File: src/rtl/morse_pkg.sv
// Shared Morse timing constants and receiver FSM encoding.
// The encoder imports the same package so both sides agree on unit multiples.
package morse_pkg;

  localparam logic [1:0] ST_IDLE  = 2'd0;
  localparam logic [1:0] ST_MARK  = 2'd1;
  localparam logic [1:0] ST_SPACE = 2'd2;
  localparam logic [1:0] ST_HOLD  = 2'd3;

  // Thresholds expressed as multiples of one dot unit
  localparam int unsigned DASH_MIN = 2;
  localparam int unsigned CHAR_GAP = 2;
  localparam int unsigned WORD_GAP = 5;
  localparam int unsigned STUCK    = 8;

endpackage

File: src/rtl/morse_sync.sv
// Two-flop synchronizer for the asynchronous key line, with edge detection.
// Edges are suppressed until the pipeline holds real samples, so a line already high at reset release is not a rise.
module morse_sync (
  input  logic clk,
  input  logic rst_n,
  input  logic din,
  output logic level,
  output logic rise,
  output logic fall
);

  logic [2:0] sh_q;
  logic [2:0] fill_q;

  always_ff @(posedge clk or negedge rst_n) begin
    if (!rst_n) begin
      sh_q   <= '0;
      fill_q <= '0;
    end else begin
      sh_q   <= {sh_q[1:0], din};
      fill_q <= {fill_q[1:0], 1'b1};
    end
  end

  assign level = sh_q[1];
  assign rise  = fill_q[2] &  sh_q[1] & ~sh_q[2];
  assign fall  = fill_q[2] & ~sh_q[1] &  sh_q[2];

endmodule

File: src/rtl/morse_rx.sv
// Morse receiver: times mark/space runs of the synchronized key line and emits
// one character (dash=1, dot=0, first element in bit 0) per inter-character gap.
module morse_rx
  import morse_pkg::*;
#(
  parameter int unsigned UNIT   = 4,
  parameter int unsigned MAXSYM = 6
) (
  input  logic              clk,
  input  logic              rst,
  input  logic              key_in,
  output logic [MAXSYM-1:0] sym_bits,
  output logic [2:0]        sym_len,
  output logic              sym_valid,
  output logic              word_gap,
  output logic              err
);

  localparam int unsigned CW = $clog2(STUCK * UNIT + 1);
  localparam logic [CW-1:0] T_DASH  = CW'(DASH_MIN * UNIT);
  localparam logic [CW-1:0] T_CHAR  = CW'(CHAR_GAP * UNIT);
  localparam logic [CW-1:0] T_WORD  = CW'(WORD_GAP * UNIT);
  localparam logic [CW-1:0] T_STUCK = CW'(STUCK * UNIT);
  localparam logic [2:0]    LEN_MAX = 3'(MAXSYM);

  logic key_lvl, key_rise, key_fall;

  morse_sync u_sync (
    .clk   (clk),
    .rst_n (rst),
    .din   (key_in),
    .level (key_lvl),
    .rise  (key_rise),
    .fall  (key_fall)
  );

  logic [1:0]        state_q, state_d;
  logic [CW-1:0]     cnt_q, cnt_d, cnt_inc;
  logic [MAXSYM-1:0] buf_q, buf_d;
  logic [2:0]        len_q, len_d;
  logic [MAXSYM-1:0] bits_q, bits_d;
  logic [2:0]        slen_q, slen_d;
  logic              valid_q, valid_d;
  logic              wgap_q, wgap_d;
  logic              err_q, err_d;

  // A threshold T is "reached" on the cycle the counter steps to T, so the
  // run length compared is the incremented count.
  assign cnt_inc = cnt_q + CW'(1);

  always_comb begin
    state_d = state_q;
    cnt_d   = cnt_q;
    buf_d   = buf_q;
    len_d   = len_q;
    bits_d  = '0;
    slen_d  = '0;
    valid_d = 1'b0;
    wgap_d  = 1'b0;
    err_d   = 1'b0;

    case (state_q)
      ST_IDLE: begin
        if (key_rise) begin
          state_d = ST_MARK;
          cnt_d   = '0;
        end
      end

      ST_MARK: begin
        if (key_fall) begin
          if (len_q == LEN_MAX) begin
            err_d = 1'b1;
            buf_d = '0;
            len_d = '0;
          end else begin
            for (int unsigned i = 0; i < MAXSYM; i++) begin
              if (i == 32'(len_q)) buf_d[i] = (cnt_inc >= T_DASH);
            end
            len_d = len_q + 3'd1;
          end
          cnt_d   = '0;
          state_d = ST_SPACE;
        end else if (cnt_inc == T_STUCK) begin
          err_d   = 1'b1;
          buf_d   = '0;
          len_d   = '0;
          cnt_d   = '0;
          state_d = ST_HOLD;
        end else begin
          cnt_d = cnt_inc;
        end
      end

      ST_SPACE: begin
        if (cnt_q < T_WORD) cnt_d = cnt_inc;
        if (cnt_inc == T_CHAR && len_q != '0) begin
          valid_d = 1'b1;
          bits_d  = buf_q;
          slen_d  = len_q;
          buf_d   = '0;
          len_d   = '0;
        end
        if (cnt_inc == T_WORD) begin
          wgap_d  = 1'b1;
          cnt_d   = '0;
          state_d = ST_IDLE;
        end
        // Threshold actions above still fire when a rise coincides with them
        if (key_rise) begin
          cnt_d   = '0;
          state_d = ST_MARK;
        end
      end

      ST_HOLD: begin
        // Only reachable with the line high, so a low level marks its falling edge
        cnt_d = '0;
        if (!key_lvl) state_d = ST_IDLE;
      end

      default: begin
        state_d = ST_IDLE;
        cnt_d   = '0;
      end
    endcase
  end

  always_ff @(posedge clk or negedge rst) begin
    if (!rst) begin
      state_q <= ST_IDLE;
      cnt_q   <= '0;
      buf_q   <= '0;
      len_q   <= '0;
      bits_q  <= '0;
      slen_q  <= '0;
      valid_q <= 1'b0;
      wgap_q  <= 1'b0;
      err_q   <= 1'b0;
    end else begin
      state_q <= state_d;
      cnt_q   <= cnt_d;
      buf_q   <= buf_d;
      len_q   <= len_d;
      bits_q  <= bits_d;
      slen_q  <= slen_d;
      valid_q <= valid_d;
      wgap_q  <= wgap_d;
      err_q   <= err_d;
    end
  end

  assign sym_bits  = bits_q;
  assign sym_len   = slen_q;
  assign sym_valid = valid_q;
  assign word_gap  = wgap_q;
  assign err       = err_q;

endmodule

File: config.mk
export PLATFORM = asap7
export DESIGN_NAME = morse_rx
export DESIGN_NICKNAME = d
export VERILOG_FILES = /design/src/rtl/morse_pkg.sv /design/src/rtl/morse_sync.sv /design/src/rtl/morse_rx.sv
export SDC_FILE = /design/constraint.sdc
export NUM_CORES = 1
export LEC_CHECK = 0
export BUFFER_PORTS_ARGS = -buffer_cell BUFx2_ASAP7_75t_R
export CAP_MARGIN = 25
export CORE_MARGIN = 1.5
export CORE_UTILIZATION = 45
export CORNER = WC
export CTS_CLUSTER_SIZE = 40
export DETAILED_ROUTE_END_ITERATION = 10
export PLACE_DENSITY = 0.69
export SYNTH_ARGS = -nofsm -noshare
export SYNTH_HDL_FRONTEND = slang
export SYNTH_HIERARCHICAL = 1
export SYNTH_MINIMUM_KEEP_SIZE = 0
export SYNTH_SLANG_ARGS = --single-unit
File: constraint.sdc
# times in ps, capacitances in fF
create_clock -name clk -period 510 [get_ports clk]
set_input_delay 76.5 -clock clk [delete_from_list [all_inputs] [get_ports clk]]
set_output_delay 76.5 -clock clk [all_outputs]
set_load 5 [all_outputs]
After elaboration in Yosys (flattened, before gate mapping)
Index checks and enable logic that the tools add are counted.
{"block": "word_totals", "register_bits": 35, "latchBits": 0, "ramBits": 0, "rom_bits": 0, "in_bits": 3, "output_inout_bits": 12, "wordCells": 106, "n_memories": 0}
{"block": "op_classes", "add_sub_neg": 2, "multipliers": 0, "div": 0, "n_lt_le_gt_ge": 2, "eq_ne": 24, "shifts": 0, "mux": 42, "n_bitwise": 6, "reduce_logical": 14}
{"operator": "$mux 6", "count": 12}
{"operator": "$ne 4x4->1 const B", "count": 7}
{"operator": "$reduce_and 4->1", "count": 7}
{"operator": "$pmux 6 s4", "count": 1}
{"operator": "$mux 3", "count": 6}
{"operator": "$mux 1", "count": 14}
{"operator": "$mux 2", "count": 6}
{"operator": "$pmux 6 s2", "count": 1}
{"operator": "$pmux 2 s4", "count": 1}
{"operator": "$add 6x1->6 const B", "count": 1}
{"operator": "$eq 2x3->1 const A", "count": 2}
{"operator": "$eq 3x3->1 const A", "count": 2}
{"operator": "$eq 6x4->1 const B", "count": 1}
{"operator": "$eq 6x5->1 const B", "count": 1}
{"operator": "$eq 6x6->1 const B", "count": 1}
{"operator": "$ge 6x4->1 const B", "count": 1}
{"operator": "$lt 6x5->1 const B", "count": 1}
{"operator": "$ne 2x2->1 const B", "count": 3}
{"operator": "$ne 3x3->1 const B", "count": 2}
{"operator": "$pmux 3 s2", "count": 1}
{"operator": "$and 1x1->1", "count": 4}
{"operator": "$eq 2x2->1 const B", "count": 2}
{"operator": "$add 3x1->3 const B", "count": 1}
{"operator": "$eq 1x3->1 const A", "count": 1}
{"operator": "other kinds (10)", "count": 11}

Logic depth before layout (Yosys ltp)
Gate-level depths: netlist (run 1).
{"block": "logic_depth", "depth_word": 6, "ltp_mapped": 8, "ltp_nobuf": 7}

Hierarchy
The synthesis (run 1) kept the hierarchy.
{"module": "morse_rx", "n_inst": 1, "cells_each": 162, "area_per_inst_um2": 23.211, "seq_area_each_um2": 10.993}
{"module": "morse_sync", "n_inst": 1, "cells_each": 15, "area_per_inst_um2": 2.814, "seq_area_each_um2": 2.274}

Least setup slack after synthesis (run 1)
OpenSTA, ideal clock, no wires.
{"block": "synth_path", "kind": "reg2reg", "from": "register cnt_q[0]", "to": "register buf_q[3]", "setup_time_ps": 11.9, "arrival_ps": 401.3, "required_time_ps": 498.1, "setup_slack_ps": 96.7, "stages_incl_launch_ff": 7, "path_buffers": 1, "synth_period_minus_slack_ps": 413.3, "path_cell_list": "DFFASRHQNx1 OR4x1 OR3x1 AND4x2 BUFx6f OA211x2 AO21x2"}
{"block": "synth_between", "elab_chain_len": 6, "elab_cells_between_ends": 12, "cone_classes": "add/sub (1); order compare (1); eq/ne (4); mux (4); reduce/logical (2)"}
{"item": "from (decl)", "line_no": "morse_rx.sv:38", "text": "logic [CW-1:0] cnt_q, cnt_d, cnt_inc;"}
{"item": "from (signal assigned)", "line_no": "morse_rx.sv:142", "text": "cnt_q <= cnt_d;"}
{"item": "$add 6x1->6 *", "line_no": "morse_rx.sv:49", "text": "assign cnt_inc = cnt_q + CW'(1);"}
{"item": "$ge 6x4->1", "line_no": "morse_rx.sv:78", "text": "if (i == 32'(len_q)) buf_d[i] = (cnt_inc >= T_DASH);"}
{"item": "$mux 1", "line_no": "morse_rx.sv:78"}
{"item": "$mux 6", "line_no": "morse_rx.sv:72", "text": "if (len_q == LEN_MAX) begin"}
{"item": "$mux 6", "line_no": "morse_rx.sv:71", "text": "if (key_fall) begin"}
{"item": "$pmux 6 s2", "line_no": "morse_rx.sv:62", "text": "case (state_q)"}
{"item": "to (signal assigned)", "line_no": "morse_rx.sv:143", "text": "buf_q <= buf_d;"}
{"item": "to (decl)", "line_no": "morse_rx.sv:39", "text": "logic [MAXSYM-1:0] buf_q, buf_d;"}
Every way passes the cells marked *; elsewhere a longest branch is shown, timed or not. The select of a mux whose other input is x is not followed.
A chain may end at the register's enable or synchronous reset.

Final worst setup path (run 1)
{"block": "layout_path", "from": "register cnt_q[3]", "to": "register buf_q[3]"}
The elaborated chain is that of the path after synthesis.

==> results of run 1 <==
## synth_stat cells (all sizes together) (2+ instances only)
master and instances:
AND4 4, AND3 6, NAND2 8, NOR2 11, AND5 2, INV 35, OR2 3, OA31 2
AOI21 4, OA211 2, AO32 3, DFFASRHQN 35, OA21 4, TIEHI 2, AND2 10, OAI21 2
NAND3 2, AO21 19, OAI22 5, OR3 9, BUF 4
## registers in the layout, summed over array words and instances (netlist names)
register	cells
buf_q	6
cnt_q	6
err	1
len_q	3
state_q	2
sym_bits	6
sym_len	3
sym_valid	1
u_sync/fill_q	3
u_sync/sh_q	3
word_gap	1
## through the flow
step           area [um2]  power, mW  hold WS, ps  instances
2_1_floorplan        27.5      0.121         48.3        211
3_3_place_gp         29.7      0.128         67.5        275
3_5_place_dp         29.7      0.128         68.0        275
4_1_cts              30.4      0.165         17.4        284
5_1_grt              30.4      0.171         13.0        284
6_report             30.4      0.164         20.6        284
## layout make-up
class                      count  area (um2)
multi-input combinational    101        10.5
clock buffer                   8       0.714
timing repair buffer          15        1.09
inverter                      35        1.68
sequential                    35        13.3
fill                         255        24.7
tie                           36        1.57
tap                           54        1.57
## worst paths after layout
kind,to,slack [ps],cells past startpoint
max in group asynchronous,cnt_q[0],414,1
setup reg to reg,buf_q[3],69,5
min in group asynchronous,sym_bits[4],33,1
setup / recovery,buf_q[3],69,5
hold / removal,u_sync/sh_q[0],21,2
hold reg to reg,u_sync/fill_q[2],66,1
## critical path, delay by kind of cell (launching register included)
family | cells | cell delay (ps)
flops | 1 | 131
simple gates | 2 | 150
compound gates | 3 | 134
## power by group
| part | total, mW | internal, mW | switching (mW) |
|---|---|---|---|
| Clock | 0.0369 | 0.0172 | 0.0197 |
| Combinational | 0.0627 | 0.0272 | 0.0352 |
| Sequential | 0.0645 | 0.0530 | 0.0114 |
| Total | 0.164 | 0.0974 | 0.0664 |
## per-layer routing
metal  wire length, um  vias up  global-route usage, %
M6                   0        0                      0
M2                 156      939                   10.3
M7                   0        -                      0
M5                   8        0                   1.49
M3                 199       71                   8.76
M4                  28        9                   1.73
M1                   -      652                      -
## kinds of logic (layout without fill, tap and decap cells)
| logic type | Yosys count | after routing | synth area share [%] |
|---|---|---|---|
| buffers and inverters | 39 | 58 | 8.18 |
| AOI/OAI and AO/OA | 43 | 43 | 19.0 |
| xor gates and xnor gates | 1 | 1 | 0.616 |
| other | 2 | 36 | 0.336 |
| and+or+nand+nor | 57 | 57 | 20.9 |
| DFF | 35 | 35 | 51.0 |
==> metrics.md, run 1 <==
| Metric | Value |
|---|---|
| Asr flop ratio synth | 100% |
| R2R Path Start | cnt_q[3] |
| Top FF cell, synth | DFFASRHQNx1 |
| Worst-path clk slew | 45 ps |
| First-pass DRT Iterations | 3 |
| Setup Crit Path Kind | register to register |
| Core Area | 55.1 um2 |
| Minimum clock period | 441 ps |
| Worst Setup SP | cnt_q[3] |
| Slew @ Worst Pin | 233 ps |
| Slowest-stage cell, CP | DFFASRHQNx1 |
| Largest net degree at the start of global routing | 36 |
| Static Leak | 291 nW |
| Mapped cell area | 26.0 um2 |
| Crit end category | register |
| Max Freq | 2.27 GHz |
| Root Driver | BUFx2 |
| GP Congestion | 0.508 |
| Pwr/cell area | 5390 nW/um2 |
| Final Util | 55.2% |
| Synthesized instance count | 177 |
| Wire per inst | 1.38 um |
| Total CTS buffers | 5 |
| Outcome | finished clean |
| Die ar. | 112 um2 |
| Most common library cell in the layout ignoring fill and taps | TIEHIx1 |
| Max_cap viols | 0 |
| CTS tree | built |
| Most frequent cells in the layout | TIEHIx1, DFFASRHQNx1, INVx1 |
| Die Y-Extent | 10.6 um |
| Endpoints failing setup | 0 |
| RSZ-0062 raised after global routing | no |
| I/O pins | 15 |
| TNS Setup | 0 ps |
| Slew Limit Headroom | 27.1% |
| CTS sink cnt | 35 |
| 1st-iter DRT viols | 19 |
| Max FO, Critical Path | 8 |
| Total gr overflow | 0 |
| # resized after CTS | 0 |
| Worst setup margin | 68.9 ps |
| Nets | 232 |
| CTS H-Tree Depth | 2 |
| DP HPWL | 294 um |
| GRT Util Overall | 4.55% |
| Final Cycle Share | 86.5% |
| Hold_sp | key_in |
| Share of layout cells above drive strength 1 | 23.5% |
| Final wirelength | 393 um |
| Final Max Slew Viols | 0 |
| Vias in the first global route | 1,472 |
| First-pass GRT wire length | 664 um |
| Setup Buffers After CTS | 0 |
| Max Root-Sink Buffers | 2 |
| Antenna Cells | 0 |
| VDD IR max | 0.00111 V |
| YS warnings | 33 |
| Crit-path max cell delay | 131 ps |
| IO buf count | 14 |
| Detail Route Antenna Nets | 0 |
| Chip Width | 10.6 um |
| Syn avg cell area | 0.147 um2 |
| Worst Skew | 8.68 ps |
| DR vias | 1,671 |
| Final count of hold timing violations | 0 |
| Required time worst endpoint | 560 ps |
| Leading area contributor after synthesis | DFFASRHQNx1 |
| Post-synth cell types | 34 |
| Setup crit start kind | register |
| Layout area overhead | 17.0% |
| Cell Chain, Critical Path | OR4x1 > OA31x2 > NOR2x1 > OA211x2 > AO21x2 |
| Via density | 5.88 |
| Sequential-to-total area share from yosys stat | 51.0% |
| Yosys reg bits | 35 |
| Top area cells in the synthesized netlist | DFFASRHQNx1, AO21x1, INVx1 |
| Synth top area share | 51.0% |
| # DRC | 0 |
| Hold WC Path Type | input port to register |
| Pre-CTS WS | 77.2 ps |
| Hold buffers post-CTS | 1 |
| Core Rows | 27 |
| Initial Utilization | 47.2% |
| Worst skew pair latency | 76 ps |
| Arrival @ worst endpoint | 491 ps |
No activity file was read; power rests on OpenSTA's default activity.
==> run 2, diff against run 1 <==
--- a/config.mk
+++ b/config.mk
@@ -8,11 +8,11 @@
 export BUFFER_PORTS_ARGS = -buffer_cell BUFx2_ASAP7_75t_R
 export CAP_MARGIN = 25
 export CORE_MARGIN = 1.5
-export CORE_UTILIZATION = 45
+export CORE_UTILIZATION = 59
 export CORNER = WC
 export CTS_CLUSTER_SIZE = 40
 export DETAILED_ROUTE_END_ITERATION = 10
-export PLACE_DENSITY = 0.69
+export PLACE_DENSITY = 0.84
 export SYNTH_ARGS = -nofsm -noshare
 export SYNTH_HDL_FRONTEND = slang
 export SYNTH_HIERARCHICAL = 1
==> constraint.sdc (replaced) <==
# times in ps, capacitances in fF
create_clock -name clk -period 510 [get_ports clk]
set_input_delay 51 -clock clk [delete_from_list [all_inputs] [get_ports clk]]
set_output_delay 51 -clock clk [all_outputs]
set_load 5 [all_outputs]
==> metrics.md, run 2 (synthesized netlist as in run 1, its figures left out) <==
| Metric | Value |
|---|---|
| Cell Chain, Critical Path | INVx1 > OA31x2 > AND4x2 > OA211x2 > AO21x2 |
| CTS H-Tree Depth | 2 |
| Slowest-stage cell, CP | DFFASRHQNx1 |
| Total gr overflow | 0 |
| Flop pwr share | 39.1% |
| Worst setup margin | 66.7 ps |
| Layout area overhead | 16.7% |
| Core Area | 42.7 um2 |
| RSZ-0062 raised after global routing | no |
| GRT Util Overall | 5.66% |
| Setup Buffers After CTS | 0 |
| Outcome | finished clean |
| Wl on M2 | 137 um |
| Pre-CTS WS | 78.9 ps |
| Core Rows | 24 |
| Share of layout cells above drive strength 1 | 23.8% |
| Worst skew pair latency | 78 ps |
| Max Freq | 2.26 GHz |
| Crit-path max cell delay | 138 ps |
| Setup Crit Path Kind | register to register |
| Root Driver | BUFx2 |
| Initial Utilization | 61.0% |
| Clk pwr share | 22.9% |
| Hold WC Path Type | input port to asynchronous set/reset pin |
| Final Util | 71.1% |
| Worst hold slack | 7.82 ps |
| CTS tree | built |
| Die Y-Extent | 9.64 um |
| TNS Setup | 0 ps |
| Required time worst endpoint | 562 ps |
| Static Leak | 293 nW |
| Sw frac | 41.7% |
| Slew Limit Headroom | 30.1% |
| Wire per inst | 1.43 um |
| Vias in the first global route | 1,567 |
| Final wirelength | 400 um |
| Placed Area | 29.5 um2 |
| WL M3 | 223 um |
| Detail Route Antenna Nets | 0 |
| # resized after CTS | 0 |
| Antenna Cells | 0 |
| DR vias | 1,694 |
| Minimum clock period | 443 ps |
| Final Cycle Share | 86.9% |
| Total power | 0.166 mW |
| Final Max Slew Viols | 0 |
| First-pass DRT Iterations | 2 |
| 1st-iter DRT viols | 38 |
| DP HPWL | 301 um |
| Placed Cells | 269 |
| Nets | 233 |
| Most common library cell in the layout ignoring fill and taps | TIEHIx1 |
| I/O pins | 15 |
| Max FO, Critical Path | 8 |
| Worst-path clk slew | 53 ps |
| R2R Path Start | len_q[0] |
| WL M4 | 30 um |
| FF-to-FF End | buf_q[3] |
| IO buf count | 14 |
| Total CTS buffers | 5 |
| Max Root-Sink Buffers | 2 |
| Combinational power share | 38.1% |
| Layout Cells excl Fill | 279 |
| Post-route cell area | 30.4 um2 |
| Worst Skew | 8.34 ps |
| Die ar. | 92.9 um2 |
| Arrival @ worst endpoint | 495 ps |
| CTS sink cnt | 35 |
| Setup crit start kind | register |
| Max_cap viols | 0 |
| # DRC | 0 |
| Crit end category | register |
| R2R Setup Slk | 67 ps |
| Most frequent cells in the layout | TIEHIx1, DFFASRHQNx1, INVx1 |
| Final count of hold timing violations | 0 |
| First-pass GRT wire length | 666 um |
| Chip Width | 9.64 um |
| Largest net degree at the start of global routing | 36 |
| Reg2reg path depth | 5 |
| Cell Int Power | 0.0963 mW |
| Endpoints failing setup | 0 |
| VDD IR max | 0.00140 V |
| P_sw | 0.0690 mW |
| GP Congestion | 0.494 |
| Slew @ Worst Pin | 224 ps |
| Via density | 6.07 |
| Pwr/cell area | 5450 nW/um2 |
-- run 2: power groups by stage --
stage                     Sequential [mW]  Clock (mW)  Combinational (mW)
after floorplan                    0.0630           0              0.0578
after detailed placement           0.0660           0              0.0622
after CTS                          0.0646      0.0385              0.0627
final                              0.0647      0.0379              0.0630
after global placement             0.0656           0              0.0617
after global routing               0.0655      0.0401              0.0664
-- run 2: routing by layer --
| metal | share of wire [%] | global-route usage (%) | up-vias |
|---|---|---|---|
| M7 | 0 | 0 | - |
| M6 | 0 | 0 | 0 |
| M5 | 2.0 | 1.87 | 0 |
| M4 | 7.5 | 1.76 | 14 |
| M3 | 56 | 12.6 | 101 |
| M2 | 34 | 11.1 | 925 |
| M1 | - | - | 654 |
-- run 2: worst max path at each step --
stage	start	to
3_5_place_dp	len_q[0]	buf_q[3]
6_report	len_q[0]	buf_q[3]
4_1_cts	len_q[0]	buf_q[3]
2_1_floorplan	cnt_q[0]	buf_q[3]
5_1_grt	len_q[0]	buf_q[3]
3_3_place_gp	len_q[0]	buf_q[3]
-- run 2: repair_timing --
action	in CTS	in global routing
hold endpoints to repair	1	0
hold buffers	2	0
endpoints found under the setup margin	0	0
-- run 2: cell type report --
class / instances / area (um2)
Clock buffer: 6 / 0.569
Clock inverter: 2 / 0.175
Fill cell: 215 / 12.3
Inverter: 35 / 1.68
Multi-Input combinational cell: 101 / 10.5
Sequential cell: 35 / 13.3
Tap cell: 48 / 1.40
Tie cell: 36 / 1.57
Timing Repair Buffer: 16 / 1.17
-- run 2: critical path, delay by kind of cell, from the launching register on --
kind                   cells  cell delay (ps)
AOI/OAI and AO/OA          3              148
buffers and inverters      1               50
DFF                        1              138
and+or+nand+nor            1               80
==> run 3, diff against run 2 <==
==> constraint.sdc (replaced) <==
# times in ps, capacitances in fF
create_clock -name clk -period 473 [get_ports clk]
set_input_delay 47.3 -clock clk [delete_from_list [all_inputs] [get_ports clk]]
set_output_delay 47.3 -clock clk [all_outputs]
set_load 5 [all_outputs]
==> metrics.md, run 3 (synthesized netlist as in run 1, its figures left out) <==
| Metric | Value |
|---|---|
| Outcome | finished clean |
| Vias in the first global route | 1,530 |
| Wire per inst | 1.38 um |
| WL M3 | 213 um |
| Largest net degree at the start of global routing | 36 |
| Die Y-Extent | 9.64 um |
| Highest metal used | M5 |
| Worst skew pair latency | 77 ps |
| DP HPWL | 298 um |
| Flop pwr share | 38.4% |
| Initial Utilization | 61.0% |
| Worst hold slack | 4.06 ps |
| Setup Crit Path Kind | register to register |
| Crit end category | register |
| Layout area overhead | 16.9% |
| Cell Int Power | 0.0994 mW |
| Slew Limit Headroom | 30.3% |
| Static Leak | 292 nW |
| # resized after CTS | 0 |
| Core Rows | 24 |
| Hold WC Path Type | input port to asynchronous set/reset pin |
| Arrival @ worst endpoint | 482 ps |
| Core Area | 42.7 um2 |
| Worst Skew | 7.64 ps |
| R2R Setup Slk | 42 ps |
| Antenna Cells | 0 |
| Detail Route Antenna Nets | 0 |
| # DRC | 0 |
| Clk pwr share | 18.6% |
| FF-to-FF End | buf_q[3] |
| Worst setup margin | 41.5 ps |
| CTS H-Tree Depth | 2 |
| Total CTS buffers | 5 |
| GRT Util Overall | 5.71% |
| Slew @ Worst Pin | 223 ps |
| Via density | 5.87 |
| First-pass DRT Iterations | 3 |
| Final count of hold timing violations | 0 |
| Max FO, Critical Path | 8 |
| Pre-CTS WS | 52.4 ps |
| DR vias | 1,655 |
| Max Root-Sink Buffers | 2 |
| Total gr overflow | 0 |
| RSZ-0062 raised after global routing | no |
| Share of layout cells above drive strength 1 | 24.8% |
| Wl on M2 | 143 um |
| Post-route cell area | 30.4 um2 |
| Most common library cell in the layout ignoring fill and taps | TIEHIx1 |
| Setup Buffers After CTS | 0 |
| Chip Width | 9.64 um |
| Final Util | 71.3% |
| VDD IR max | 0.00160 V |
| GP Congestion | 0.485 |
| Reg2reg path depth | 5 |
| Pwr/cell area | 5640 nW/um2 |
| Combinational power share | 43.0% |
| Setup crit start kind | register |
| Required time worst endpoint | 524 ps |
| 1st-iter DRT viols | 23 |
| Final Max Slew Viols | 0 |
| Sw frac | 41.9% |
| CTS sink cnt | 35 |
| Final Cycle Share | 91.2% |
| Max Freq | 2.32 GHz |
| I/O pins | 15 |
| R2R Path Start | cnt_q[2] |
| Worst-path clk slew | 48 ps |
| Die ar. | 92.9 um2 |
| Endpoints failing setup | 0 |
| TNS Setup | 0 ps |
| Final wirelength | 389 um |
| IO buf count | 14 |
| CTS tree | built |
| WL M4 | 22 um |
| Most frequent cells in the layout | TIEHIx1, DFFASRHQNx1, INVx1 |
| P_sw | 0.0718 mW |
| Placed Area | 29.8 um2 |
| Minimum clock period | 431 ps |
| Max_cap viols | 0 |
| Nets | 237 |
| Root Driver | BUFx2 |
| Fillers | 249 |
| First-pass GRT wire length | 662 um |
run 3: final cells by class:
cell class / instances / area [um2] / share of cell area (%)
clock inverters: 1 / 0.0729 / 0.240
clock buffers: 6 / 0.437 / 1.44
flip-flops and latches: 35 / 13.3 / 43.6
well taps: 48 / 1.40 / 4.60
repair buffers: 20 / 1.46 / 4.79
multi-input cells: 101 / 10.5 / 34.6
inverters: 35 / 1.68 / 5.51
tie cells: 36 / 1.57 / 5.17
run 3: worst max-delay path: stages (launching register included):
cell and delay, ps:
DFFASRHQNx1 124, OR4x1 96, OA31x2 52, NOR2x1 52, OA211x2 58, AO21x2 25
run 3: layer usage:
metal / GRT usage [%] / up-vias
M6: 0 / 0
M5: 1.87 / 0
M2: 11.7 / 921
M4: 2.16 / 12
M7: 0 / -
M3: 12.0 / 61
M1: - / 661
run 3: power groups by stage:
stage,Sequential (mW),Combinational (mW),Clock [mW]
global route,0.0666,0.0771,0.0346
CTS,0.0658,0.0734,0.0322
floorplan,0.0679,0.0623,0
global placement,0.0672,0.0728,0
finish,0.0659,0.0738,0.0319
detailed placement,0.0673,0.0729,0
run 3: worst max-delay path by stage:
stage                     cells past startpoint  slack (ps)        to      from
final                                         5          42  buf_q[3]  cnt_q[2]
after global routing                          5          34  buf_q[3]  cnt_q[2]
after CTS                                     5          45  buf_q[3]  cnt_q[2]
after detailed placement                      5          52  buf_q[3]  cnt_q[2]
after global placement                        5          60  buf_q[3]  cnt_q[2]
after floorplan                               6          60  buf_q[3]  cnt_q[0]
run 3: timing repair:
item / 4_1_cts / 5_1_grt
endpoints found under the setup margin: 0 / 0
endpoints found under the hold margin: 1 / 0
hold buffers: 2 / 0
run 3: metrics by stage:
stage	total power, mW	cells
floorplan	0.130	211
global placement	0.140	273
global route	0.178	282
detailed placement	0.140	273
CTS	0.171	282
finish	0.171	282
